==> config.mk <==
export PLATFORM = ihp-sg13g2
export DESIGN_NAME = branch_sched
export DESIGN_NICKNAME = d
export VERILOG_FILES = /design/src/rtl/branch_sched_pkg.sv /design/src/rtl/branch_sched_sat_counter.sv /design/src/rtl/branch_sched.sv
export SDC_FILE = /design/constraint.sdc
export NUM_CORES = 1
export LEC_CHECK = 0
export ABC_AREA = 1
export BUFFER_PORTS_ARGS = -buffer_cell sg13g2_buf_4
export CAP_MARGIN = 10
export CORE_MARGIN = 20
export CORE_UTILIZATION = 35
export CTS_CLUSTER_SIZE = 4
export DETAILED_ROUTE_END_ITERATION = 8
export REMOVE_ABC_BUFFERS = 1
export SYNTH_ARGS = -nofsm -noshare
export SYNTH_HDL_FRONTEND = slang
export SYNTH_HIERARCHICAL = 1
export SYNTH_SLANG_ARGS = --single-unit
==> constraint.sdc <==
create_clock -name clk -period 1.6 [get_ports clk]
set_input_delay 0.24 -clock clk [delete_from_list [all_inputs] [get_ports clk]]
set_output_delay 0.24 -clock clk [all_outputs]
set_load 0.01 [all_outputs]
==> src/rtl/branch_sched_pkg.sv <==
// Shared constants for the branch scheduler: branch type codes, FSM states
// and the default outcome-counter width.
`default_nettype none
package branch_sched_pkg;

  localparam logic [5:0] BEQ_T     = 6'b001000;
  localparam logic [5:0] BNE_T     = 6'b001001;
  localparam int         CNT_W_DEF = 16;

  typedef enum logic [1:0] {
    S_IDLE    = 2'd0,
    S_WAIT    = 2'd1,
    S_RESOLVE = 2'd2,
    S_DONE    = 2'd3
  } state_t;

endpackage
`default_nettype wire

==> src/rtl/branch_sched_sat_counter.sv <==
// Saturating up-counter: stops at all-ones, cleared only by reset.
`default_nettype none
module sat_counter #(
  parameter int W = 16
) (
  input  logic         clk,
  input  logic         rst_n,
  input  logic         i_inc,
  output logic [W-1:0] o_count
);

  logic [W-1:0] r_count;

  always_ff @(posedge clk or negedge rst_n) begin
    if (!rst_n) begin
      r_count <= '0;
    end else if (i_inc && (r_count != {W{1'b1}})) begin
      r_count <= r_count + W'(1);
    end
  end

  assign o_count = r_count;

endmodule
`default_nettype wire

==> src/rtl/branch_sched.sv <==
// Branch scheduler: waits for forwarded operands, drives the external
// comparator from registers, and issues a one-cycle redirect when taken.
`default_nettype none
module branch_sched
  import branch_sched_pkg::*;
#(
  parameter int CNT_W    = CNT_W_DEF,
  parameter int MAX_WAIT = 8
) (
  input  logic             clk,
  input  logic             reset,
  input  logic             br_valid,
  input  logic [5:0]       br_type,
  input  logic [31:0]      br_target,
  input  logic             rs_ready,
  input  logic             rt_ready,
  input  logic [31:0]      rs_val,
  input  logic [31:0]      rt_val,
  input  logic             flush,
  input  logic             cmp_result,
  output logic [31:0]      cmp_in1,
  output logic [31:0]      cmp_in2,
  output logic [5:0]       cmp_type,
  output logic             stall_d,
  output logic             redirect_valid,
  output logic [31:0]      redirect_pc,
  output logic             br_done,
  output logic             wait_err,
  output logic [CNT_W-1:0] taken_cnt,
  output logic [CNT_W-1:0] total_cnt
);

  localparam int WCNT_W = $clog2(MAX_WAIT + 1);

  state_t              r_state;
  state_t              w_state_nxt;
  logic [31:0]         r_cmp_in1;
  logic [31:0]         r_cmp_in2;
  logic [5:0]          r_cmp_type;
  logic [31:0]         r_target;
  logic                r_taken;
  logic [WCNT_W-1:0]   r_wait_cnt;
  logic                r_wait_err;

  logic w_ops_ready;
  logic w_latch;
  logic w_clr_wait;
  logic w_inc_wait;
  logic w_sample;
  logic w_done;

  assign w_ops_ready = rs_ready && rt_ready;

  always_comb begin
    w_state_nxt = r_state;
    w_latch     = 1'b0;
    w_clr_wait  = 1'b0;
    w_inc_wait  = 1'b0;
    w_sample    = 1'b0;
    case (r_state)
      S_IDLE: begin
        if (br_valid) begin
          if (w_ops_ready) begin
            w_latch     = 1'b1;
            w_state_nxt = S_RESOLVE;
          end else begin
            w_clr_wait  = 1'b1;
            w_state_nxt = S_WAIT;
          end
        end
      end
      S_WAIT: begin
        if (w_ops_ready) begin
          w_latch     = 1'b1;
          w_state_nxt = S_RESOLVE;
        end else begin
          w_inc_wait  = 1'b1;
        end
      end
      S_RESOLVE: begin
        w_sample    = 1'b1;
        w_state_nxt = S_DONE;
      end
      S_DONE:  w_state_nxt = S_IDLE;
      default: w_state_nxt = S_IDLE;
    endcase
    // A flush kills whatever this cycle would have committed, including an accept.
    if (flush) begin
      w_state_nxt = S_IDLE;
      w_latch     = 1'b0;
      w_clr_wait  = 1'b0;
      w_inc_wait  = 1'b0;
      w_sample    = 1'b0;
    end
  end

  always_ff @(posedge clk or negedge reset) begin
    if (!reset) begin
      r_state    <= S_IDLE;
      r_cmp_in1  <= '0;
      r_cmp_in2  <= '0;
      r_cmp_type <= '0;
      r_target   <= '0;
      r_taken    <= 1'b0;
      r_wait_cnt <= '0;
      r_wait_err <= 1'b0;
    end else begin
      r_state <= w_state_nxt;
      if (w_latch) begin
        r_cmp_in1  <= rs_val;
        r_cmp_in2  <= rt_val;
        r_cmp_type <= br_type;
        r_target   <= br_target;
      end
      if (w_sample) begin
        r_taken <= cmp_result;
      end
      if (w_clr_wait) begin
        r_wait_cnt <= '0;
      end else if (w_inc_wait && (r_wait_cnt != WCNT_W'(MAX_WAIT))) begin
        r_wait_cnt <= r_wait_cnt + WCNT_W'(1);
        if (r_wait_cnt == WCNT_W'(MAX_WAIT - 1)) begin
          r_wait_err <= 1'b1;
        end
      end
    end
  end

  assign w_done = (r_state == S_DONE) && !flush;

  // Reset gating keeps stall_d low while reset is held even if D presents a branch.
  assign stall_d = reset && !flush &&
                   ((r_state == S_WAIT) || (r_state == S_RESOLVE) ||
                    ((r_state == S_IDLE) && br_valid));

  assign br_done        = w_done;
  assign redirect_valid = w_done && r_taken;
  assign redirect_pc    = redirect_valid ? r_target : 32'h0;
  assign cmp_in1        = r_cmp_in1;
  assign cmp_in2        = r_cmp_in2;
  assign cmp_type       = r_cmp_type;
  assign wait_err       = r_wait_err;

  sat_counter #(.W(CNT_W)) u_total_cnt (
    .clk     (clk),
    .rst_n   (reset),
    .i_inc   (w_done),
    .o_count (total_cnt)
  );

  sat_counter #(.W(CNT_W)) u_taken_cnt (
    .clk     (clk),
    .rst_n   (reset),
    .i_inc   (w_done && r_taken),
    .o_count (taken_cnt)
  );

endmodule
`default_nettype wire
==> results.json, run 1 <==
{
  "fanout_violations": 1,
  "timing.final.crit_share": 0.929,
  "root_buffer": "buf_8",
  "cts_hold_buf": 0,
  "drt_iter0_markers": 232,
  "die_area_mm2": 0.0511,
  "hold_viol": 0,
  "ir_drop_v": 0.0216,
  "finalCriticalPeriod_ns": 1.49,
  "clock_sinks": 142,
  "critical_path.max_fanout": 7,
  "skew_ns": 0.00367,
  "htree_num_levels": 5,
  "tightest_slew_ns": 0.241,
  "violations": "fanout limit",
  "syn_inst": 741,
  "arrival_ns": 1.74,
  "finalSetupViolations": 0,
  "cts_tree": "done",
  "syn_to_final_growth_pct": 45.6,
  "die_y_um": 226,
  "critPathTopFamily": "simple AND/OR/NAND/NOR gates",
  "cts_inserted_buffers": 49,
  "status": "finished, violations left",
  "antenna_found_initial": 0,
  "synth_cell_types": 23,
  "core_mm2": 0.0337,
  "placed_cell_area_mm2": 0.0159,
  "whs_ns": 0.0434,
  "ys_ff_latch": 142,
  "p_leak_nw": 1160,
  "drive_above_1_share": 0.312,
  "dp_worst_setup_slack_ns": 0.0484,
  "tns_ns": 0,
  "syn_area_mm2": 0.0121,
  "antenna_left": 0,
  "dp_hpwl_mm": 23.3,
  "wl_metal2_mm": 14.6,
  "setup_slack_ns": 0.113,
  "synth.largest_area_cell": "dfrbpq_1",
  "grt_usage": 0.0758,
  "cap_viol_max_count": 0,
  "grt_pass1_vias": 6167,
  "dr_wl_metal4_um": 277,
  "wl_metal3_mm": 14.0,
  "n_tap_cell": 0,
  "critPathLaunchType": "register",
  "fin_area_mm2": 0.0176,
  "remaining_drc_errors": 0,
  "critPathKind": "reg2reg",
  "dr.pass1.iters": 4,
  "powerDensity_mw_per_mm2": 818,
  "clk_latency_ns": 0.37,
  "r2r_slack_ns": 0.11,
  "synth.area.top_cells": "dfrbpq_1 (57%), nand2_1 (9.4%), o21ai_1 (8.2%)",
  "cpPeakStageDelay_ns": 0.20,
  "die_w_um": 226,
  "post-route-util": 0.523,
  "final_cell_mix": "buf_4 (250), nand2_1 (155), inv_1 (142)",
  "yosysWarnings": 5,
  "vias": 5755,
  "max_freq_ghz": 0.672,
  "cts.clk_slew.worst_paths_ns": 0.03,
  "grt_max_degree": 17,
  "hold_class": "in2reg",
  "synth_top_cell_area_share": 0.575,
  "diodes": 0,
  "vias_per_cell": 5.09,
  "wl_mm": 28.9,
  "cpMaxStageDelayCell": "dfrbpq_1",
  "rows": 48,
  "avgSynthCellArea_um2": 16.3,
  "cp_num_buf_inv": 3,
  "wl_per_cell_um": 25.5,
  "grt_pass1_wl_mm": 43.8,
  "critPathCaptureType": "register",
  "io_buffer_count": 246,
  "cp.required_ns": 1.85,
  "n_fill_cell": 1879,
  "io_pins": 247,
  "relSlewSlack": 0.904,
  "nets": 1228,
  "start_util": 0.359,
  "drv_slew": 0,
  "gr-total-overflow": 0,
  "crit_chain": "inv_1 > nor3_2 > nand4_1 > nor3_2 > nand3_1 > nor3_2 > nand3_1 > buf_2 > buf_2 > nand3_1 > nand2_1",
  "cts_max_path_buffers": 3,
  "final_common_cell": "buf_4",
  "yosysSeqAreaShare": 0.575,
  "gp_congestion": 0.612
}
## stage by stage
stage / cells / power (mW)
floorplan: 709 / 8.46
global placement: 1061 / 10.1
detailed placement: 1061 / 10.2
CTS: 1127 / 14.5
global route: 1131 / 15.1
finish: 1131 / 14.4
## area by class of cell
cell class                 instances  area [um^2]  area share
timing repair buffer             359         4510       0.256
multi-input combinational        438         3870       0.220
inverter                         129          704      0.0399
clock inverter                    14         76.2     0.00432
clock buffer                      49         1500      0.0853
sequential                       142         6960       0.395
## sequential cells by signal, summed over array words and instances (netlist names)
name / count
cmp_in1: 32
cmp_in2: 32
cmp_type: 6
r_state: 2
r_taken: 1
r_target: 32
r_wait_cnt: 4
u_taken_cnt/o_count: 16
u_total_cnt/o_count: 16
wait_err: 1
## path summary, 6_finish.rpt
path / from / endpoint / cells after the start
worst max-delay path: u_taken_cnt/o_count[3] / u_taken_cnt/o_count[2] / 11
worst max register to register: u_taken_cnt/o_count[3] / u_taken_cnt/o_count[2] / 11
min in group asynchronous: reset / r_target[29] / 1
worst min-delay path: br_type[5] / cmp_type[5] / 3
max in group asynchronous: reset / cmp_in1[21] / 4
worst min register to register: r_target[1] / r_target[1] / 2
## what timing repair did
item | CTS | global route
endpoints found under the setup margin | 29 | 45
setup buffers | 3 | 4
resized for setup | 4 | 9
cloned | 0 | 0
pin swaps | 1 | 2
## report_power, final
group	total (mW)	internal (mW)	switching, mW
registers	7.28	6.75	0.538
clock network	4.27	2.99	1.28
logic	2.87	1.66	1.20
## worst min-delay path: stages
cell	delay (ns)
buf_4	0.06
inv_1	0.03
o21ai_1	0.05
## cell usage after synthesis (all sizes together)
master	number
a21oi	6
xor2	8
mux2	1
nand3	41
inv	129
nand2b	6
nand2	183
nor2	16
nor3	10
xnor2	8
dfrbpq	142
nand3b	2
buf	32
nor2b	43
o21ai	109
nand4	3
and2	2
## layer usage
metal   global-route usage  part of all wire  up-vias
Metal1                   -                 -     3185
Metal2               0.174              0.51     2527
Metal3               0.133              0.48       43
Metal4            0.000344            0.0096        0
Metal5                   0                 0        -
## logic make-up after synthesis
| kind of cell | count (synthesis) | synth area share |
|---|---|---|
| AND/OR/NAND/NOR | 306 | 0.213 |
| flip-flops | 142 | 0.575 |
| AO/OA/AOI/OAI | 115 | 0.0862 |
| multiplexers | 1 | 0.00150 |
| buffers and inverters | 161 | 0.106 |
| XOR/XNOR | 16 | 0.0192 |
Power figures use the tool's default switching activity.
==> run 2, diff against run 1 <==
--- a/config.mk
+++ b/config.mk
@@ -8,7 +8,7 @@
 export ABC_AREA = 1
 export BUFFER_PORTS_ARGS = -buffer_cell sg13g2_buf_4
 export CAP_MARGIN = 10
-export CORE_MARGIN = 20
+export CORE_MARGIN = 25
 export CORE_UTILIZATION = 35
 export CTS_CLUSTER_SIZE = 4
 export DETAILED_ROUTE_END_ITERATION = 8
==> results.json, run 2 (synthesized netlist as in run 1, its figures left out) <==
{
  "p_int_mw": 11.4,
  "io_pins": 247,
  "clk_latency_ns": 0.37,
  "nets": 1240,
  "finalCriticalPeriod_ns": 1.53,
  "vias": 5803,
  "setup_slack_ns": 0.0681,
  "cpMaxStageDelayCell": "dfrbpq_1",
  "critical_path.max_fanout": 7,
  "status": "finished, violations left",
  "arrival_ns": 1.78,
  "cts.clk_slew.worst_paths_ns": 0.03,
  "die_area_mm2": 0.0557,
  "cts_inserted_buffers": 49,
  "die_w_um": 236,
  "dr.pass1.iters": 4,
  "p_sw_mw": 3.05,
  "power_frac_comb": 0.204,
  "core_mm2": 0.0336,
  "remaining_drc_errors": 0,
  "rsz0062_at_grt": "true",
  "skew_ns": 0.00408,
  "dp.cells": 1059,
  "pwr-share-seq": 0.501,
  "hold_class": "in2reg",
  "drv_slew": 0,
  "grt_usage": 0.0721,
  "antenna_found_initial": 0,
  "pwr-share-clk": 0.295,
  "finalSetupViolations": 0,
  "final_common_cell": "buf_4",
  "cpPeakStageDelay_ns": 0.19,
  "post-route-util": 0.530,
  "ir_drop_v": 0.0137,
  "cts_tree": "done",
  "critPathKind": "reg2reg",
  "dp_hpwl_mm": 24.3,
  "fin_area_mm2": 0.0178,
  "fanout_violations": 1,
  "n_tap_cell": 0,
  "gr-total-overflow": 0,
  "cp.required_ns": 1.85,
  "cts_hold_buf": 0,
  "diodes": 0,
  "io_buffer_count": 246,
  "swShare": 0.211,
  "regArea_mm2": 0.00697,
  "max_freq_ghz": 0.653,
  "final_cell_mix": "buf_4 (253), nand2_1 (149), inv_1 (143)",
  "critPathLaunchType": "register",
  "root_buffer": "buf_8",
  "tns_ns": 0,
  "timing.final.crit_share": 0.957,
  "critPathCaptureType": "register",
  "start_util": 0.360,
  "crit_chain": "nand2_2 > nor3_2 > nand4_1 > nor3_2 > nand3_1 > nor3_2 > nand3_1 > buf_2 > buf_4 > nand3_1 > nand2_1",
  "syn_to_final_growth_pct": 47.2,
  "p_leak_nw": 1140,
  "finalNonFillerCells": 1143,
  "powerDensity_mw_per_mm2": 814,
  "drt_iter0_markers": 246,
  "relSlewSlack": 0.890,
  "n_fill_cell": 1894,
  "wl_per_cell_um": 26.6,
  "wl_mm": 30.4,
  "dp_worst_setup_slack_ns": 0.0376,
  "cap_viol_max_count": 0,
  "grt_pass1_vias": 6163,
  "die_y_um": 236,
  "grt_max_degree": 17,
  "vias_per_cell": 5.08,
  "violations": "fanout limit",
  "multi_input_area_mm2": 0.00391,
  "whs_ns": 0.0428,
  "antenna_left": 0,
  "htree_num_levels": 5,
  "tightest_slew_ns": 0.275,
  "rows": 48,
  "placed_cell_area_mm2": 0.0159,
  "grt_pass1_wl_mm": 44.4,
  "clock_sinks": 142,
  "power.total_mw": 14.5,
  "cts_max_path_buffers": 3,
  "gp_congestion": 0.597,
  "hold_viol": 0,
  "drive_above_1_share": 0.325
}
-- run 2: power groups by stage --
stage,logic (mW),registers [mW],clock network [mW]
final,2.96,7.26,4.28
after global routing,3.25,7.38,4.52
after CTS,2.95,7.27,4.34
after detailed placement,2.95,7.28,0
after global placement,2.90,7.29,0
after floorplan,1.07,7.39,0
-- run 2: critical path, delay by kind of cell (launching register included) --
kind	cells	cell delay (ns)
buffers and inverters	2	0.24
flip-flops	1	0.19
AND/OR/NAND/NOR	9	0.99
-- run 2: repair_timing --
item	in CTS	in global routing
cloned	0	0
resized for setup	3	28
pin swaps	1	10
setup buffers	3	18
setup endpoints to repair	33	55
hold endpoints to repair	0	0
-- run 2: area by class of cell --
cell class / instances / share of cell area
multi-input cells: 438 / 0.220
repair buffers: 371 / 0.261
clock buffers: 49 / 0.0845
clock inverters: 14 / 0.00428
inverters: 129 / 0.0394
flip-flops and latches: 142 / 0.391
-- run 2: worst paths after layout --
kind | slack, ns | startpoint | cells past startpoint | end
max | 0.07 | u_total_cnt/o_count[0] | 11 | u_total_cnt/o_count[2]
min | 0.04 | br_target[8] | 3 | r_target[8]
max reg2reg | 0.07 | u_total_cnt/o_count[0] | 11 | u_total_cnt/o_count[2]
min reg2reg | 0.28 | r_target[17] | 2 | r_target[17]
max in group asynchronous | 0.92 | reset | 4 | cmp_in1[17]
min in group asynchronous | 0.24 | reset | 2 | cmp_in2[18]
-- run 2: metal layers --
metal | GRT usage | routed length [um]
Metal2 | 0.160 | 15000
Metal3 | 0.131 | 15100
Metal5 | 0 | 0
Metal4 | 0 | 230
==> run 3, diff against run 2 <==
--- a/config.mk
+++ b/config.mk
@@ -8,10 +8,13 @@
 export ABC_AREA = 1
 export BUFFER_PORTS_ARGS = -buffer_cell sg13g2_buf_4
 export CAP_MARGIN = 10
+export CELL_PAD_IN_SITES_DETAIL_PLACEMENT = 0
+export CELL_PAD_IN_SITES_GLOBAL_PLACEMENT = 1
 export CORE_MARGIN = 25
 export CORE_UTILIZATION = 35
 export CTS_CLUSTER_SIZE = 4
 export DETAILED_ROUTE_END_ITERATION = 8
+export PLACE_DENSITY_LB_ADDON = 0.1
 export REMOVE_ABC_BUFFERS = 1
 export SYNTH_ARGS = -nofsm -noshare
 export SYNTH_HDL_FRONTEND = slang
==> results.json, run 3 (synthesized netlist as in run 1, its figures left out) <==
{
  "hold_viol": 0,
  "dp_hpwl_mm": 24.5,
  "fanout_violations": 1,
  "vias": 5667,
  "critPathKind": "reg2reg",
  "critPathCaptureType": "register",
  "grt_usage": 0.0723,
  "powerDensity_mw_per_mm2": 815,
  "root_buffer": "buf_8",
  "core_mm2": 0.0336,
  "antenna_found_initial": 0,
  "holdPathStages": 3,
  "grt_pass1_vias": 6199,
  "n_fill_cell": 1968,
  "drt_iter0_markers": 175,
  "wl_mm": 29.9,
  "remaining_drc_errors": 0,
  "cts_tree": "done",
  "ir_drop_v": 0.0150,
  "placed_cell_area_mm2": 0.0159,
  "post-route-util": 0.526,
  "tightest_slew_ns": 0.237,
  "finalCriticalPeriod_ns": 1.48,
  "cp.required_ns": 1.85,
  "r2r-end": "u_taken_cnt/o_count[5]",
  "finalSetupViolations": 0,
  "dp.cells": 1058,
  "skew_ns": 0.00404,
  "diodes": 0,
  "arrival_ns": 1.73,
  "antenna_left": 0,
  "critPathLaunchType": "register",
  "dr.pass1.iters": 4,
  "wl_per_cell_um": 26.4,
  "syn_to_final_growth_pct": 46.1,
  "fin_area_mm2": 0.0177,
  "rsz0062_at_grt": "true",
  "cts_max_path_buffers": 3,
  "critical_path.max_fanout": 8,
  "relSlewSlack": 0.906,
  "rr_startpoint": "u_taken_cnt/o_count[0]",
  "cts.clk_slew.worst_paths_ns": 0.03,
  "die_w_um": 236,
  "io_buffer_count": 246,
  "start_util": 0.360,
  "vias_per_cell": 5.00,
  "r2r_slack_ns": 0.12,
  "timing.final.crit_share": 0.927,
  "p_leak_nw": 1130,
  "cap_viol_max_count": 0,
  "grt_pass1_wl_mm": 44.3,
  "gp_congestion": 0.581,
  "tns_ns": 0,
  "status": "finished, violations left",
  "drv_slew": 0,
  "max_freq_ghz": 0.674,
  "final_cell_mix": "buf_4 (248), nand2_1 (155), inv_1 (143)",
  "htree_num_levels": 5,
  "r2r_cells": 11,
  "hold_class": "in2reg",
  "holdPathEnd": "cmp_in1[6]",
  "clock_sinks": 142,
  "io_pins": 247,
  "die_y_um": 236,
  "rows": 48,
  "drive_above_1_share": 0.316,
  "clk_latency_ns": 0.37,
  "die_area_mm2": 0.0557,
  "hp-start": "rs_val[6]",
  "violations": "fanout limit",
  "grt_max_degree": 17,
  "final_common_cell": "buf_4",
  "cts_inserted_buffers": 49,
  "gr-total-overflow": 0,
  "n_tap_cell": 0,
  "nets": 1231,
  "finalNonFillerCells": 1134,
  "cts_hold_buf": 0
}
-- run 3: cell count changes in the layout (fill, tap and decap cells not counted), sizes merged --
cell	previous run	this run
buf	420	411
-- run 3: final cells by class --
| type | count | area, um^2 | area share |
|---|---|---|---|
| sequential | 142 | 6970 | 0.394 |
| timing repair buffer | 362 | 4570 | 0.258 |
| multi-input combinational | 438 | 3870 | 0.219 |
| clock buffer | 49 | 1500 | 0.0850 |
| inverter | 129 | 702 | 0.0397 |
| clock inverter | 14 | 76.2 | 0.00431 |
-- run 3: timing repair --
| action | 4_1_cts | 5_1_grt |
|---|---|---|
| pin swaps | 1 | 18 |
| cloned | 0 | 0 |
| gates resized for setup | 4 | 17 |
| setup buffers | 3 | 10 |
| setup endpoints to repair | 32 | 55 |
-- run 3: critical path: stages (launching register included) --
cell	delay (ns)
dfrbpq_2	0.18
nand2_2	0.07
nor3_2	0.11
nand4_1	0.18
nor3_2	0.13
nand3_1	0.13
nor3_2	0.12
nand3_1	0.13
buf_2	0.13
buf_8	0.09
nand3_1	0.04
nand2_1	0.05
-- run 3: how the worst max path moves through the flow --
stage	startpoint	to	slack, ns	cells past startpoint
after CTS	r_state[0]	redirect_pc[19]	0.01	7
after detailed placement	u_taken_cnt/o_count[3]	u_taken_cnt/o_count[0]	0.06	11
after global routing	u_total_cnt/o_count[0]	u_total_cnt/o_count[5]	-0.01	11
after floorplan	rt_ready	cmp_in1[0]	-3.23	4
after global placement	u_total_cnt/o_count[3]	u_total_cnt/o_count[11]	0.11	11
final	u_taken_cnt/o_count[0]	u_taken_cnt/o_count[5]	0.12	11
-- run 3: per-layer routing --
layer	vias up	track usage	wire (um)
Metal5	-	0	0
Metal4	0	0	37
Metal3	14	0.131	14700
Metal2	2462	0.161	15100
Metal1	3191	-	-
-- run 3: power by group --
part | switching [mW] | internal, mW
Sequential | 0.503 | 6.75
Combinational | 1.21 | 1.67
Clock | 1.29 | 2.99
Total | 3.01 | 11.4
-- run 3: per-stage QoR --
step / worst slack (ns) / total power, mW / hold slack [ns]
floorplan: -3.23 / 8.46 / 0.266
global placement: 0.106 / 10.2 / 0.274
global route: -0.0119 / 15.1 / 0.00964
detailed placement: 0.0600 / 10.2 / 0.279
CTS: 0.0106 / 14.5 / 0.0162
finish: 0.117 / 14.4 / 0.0423
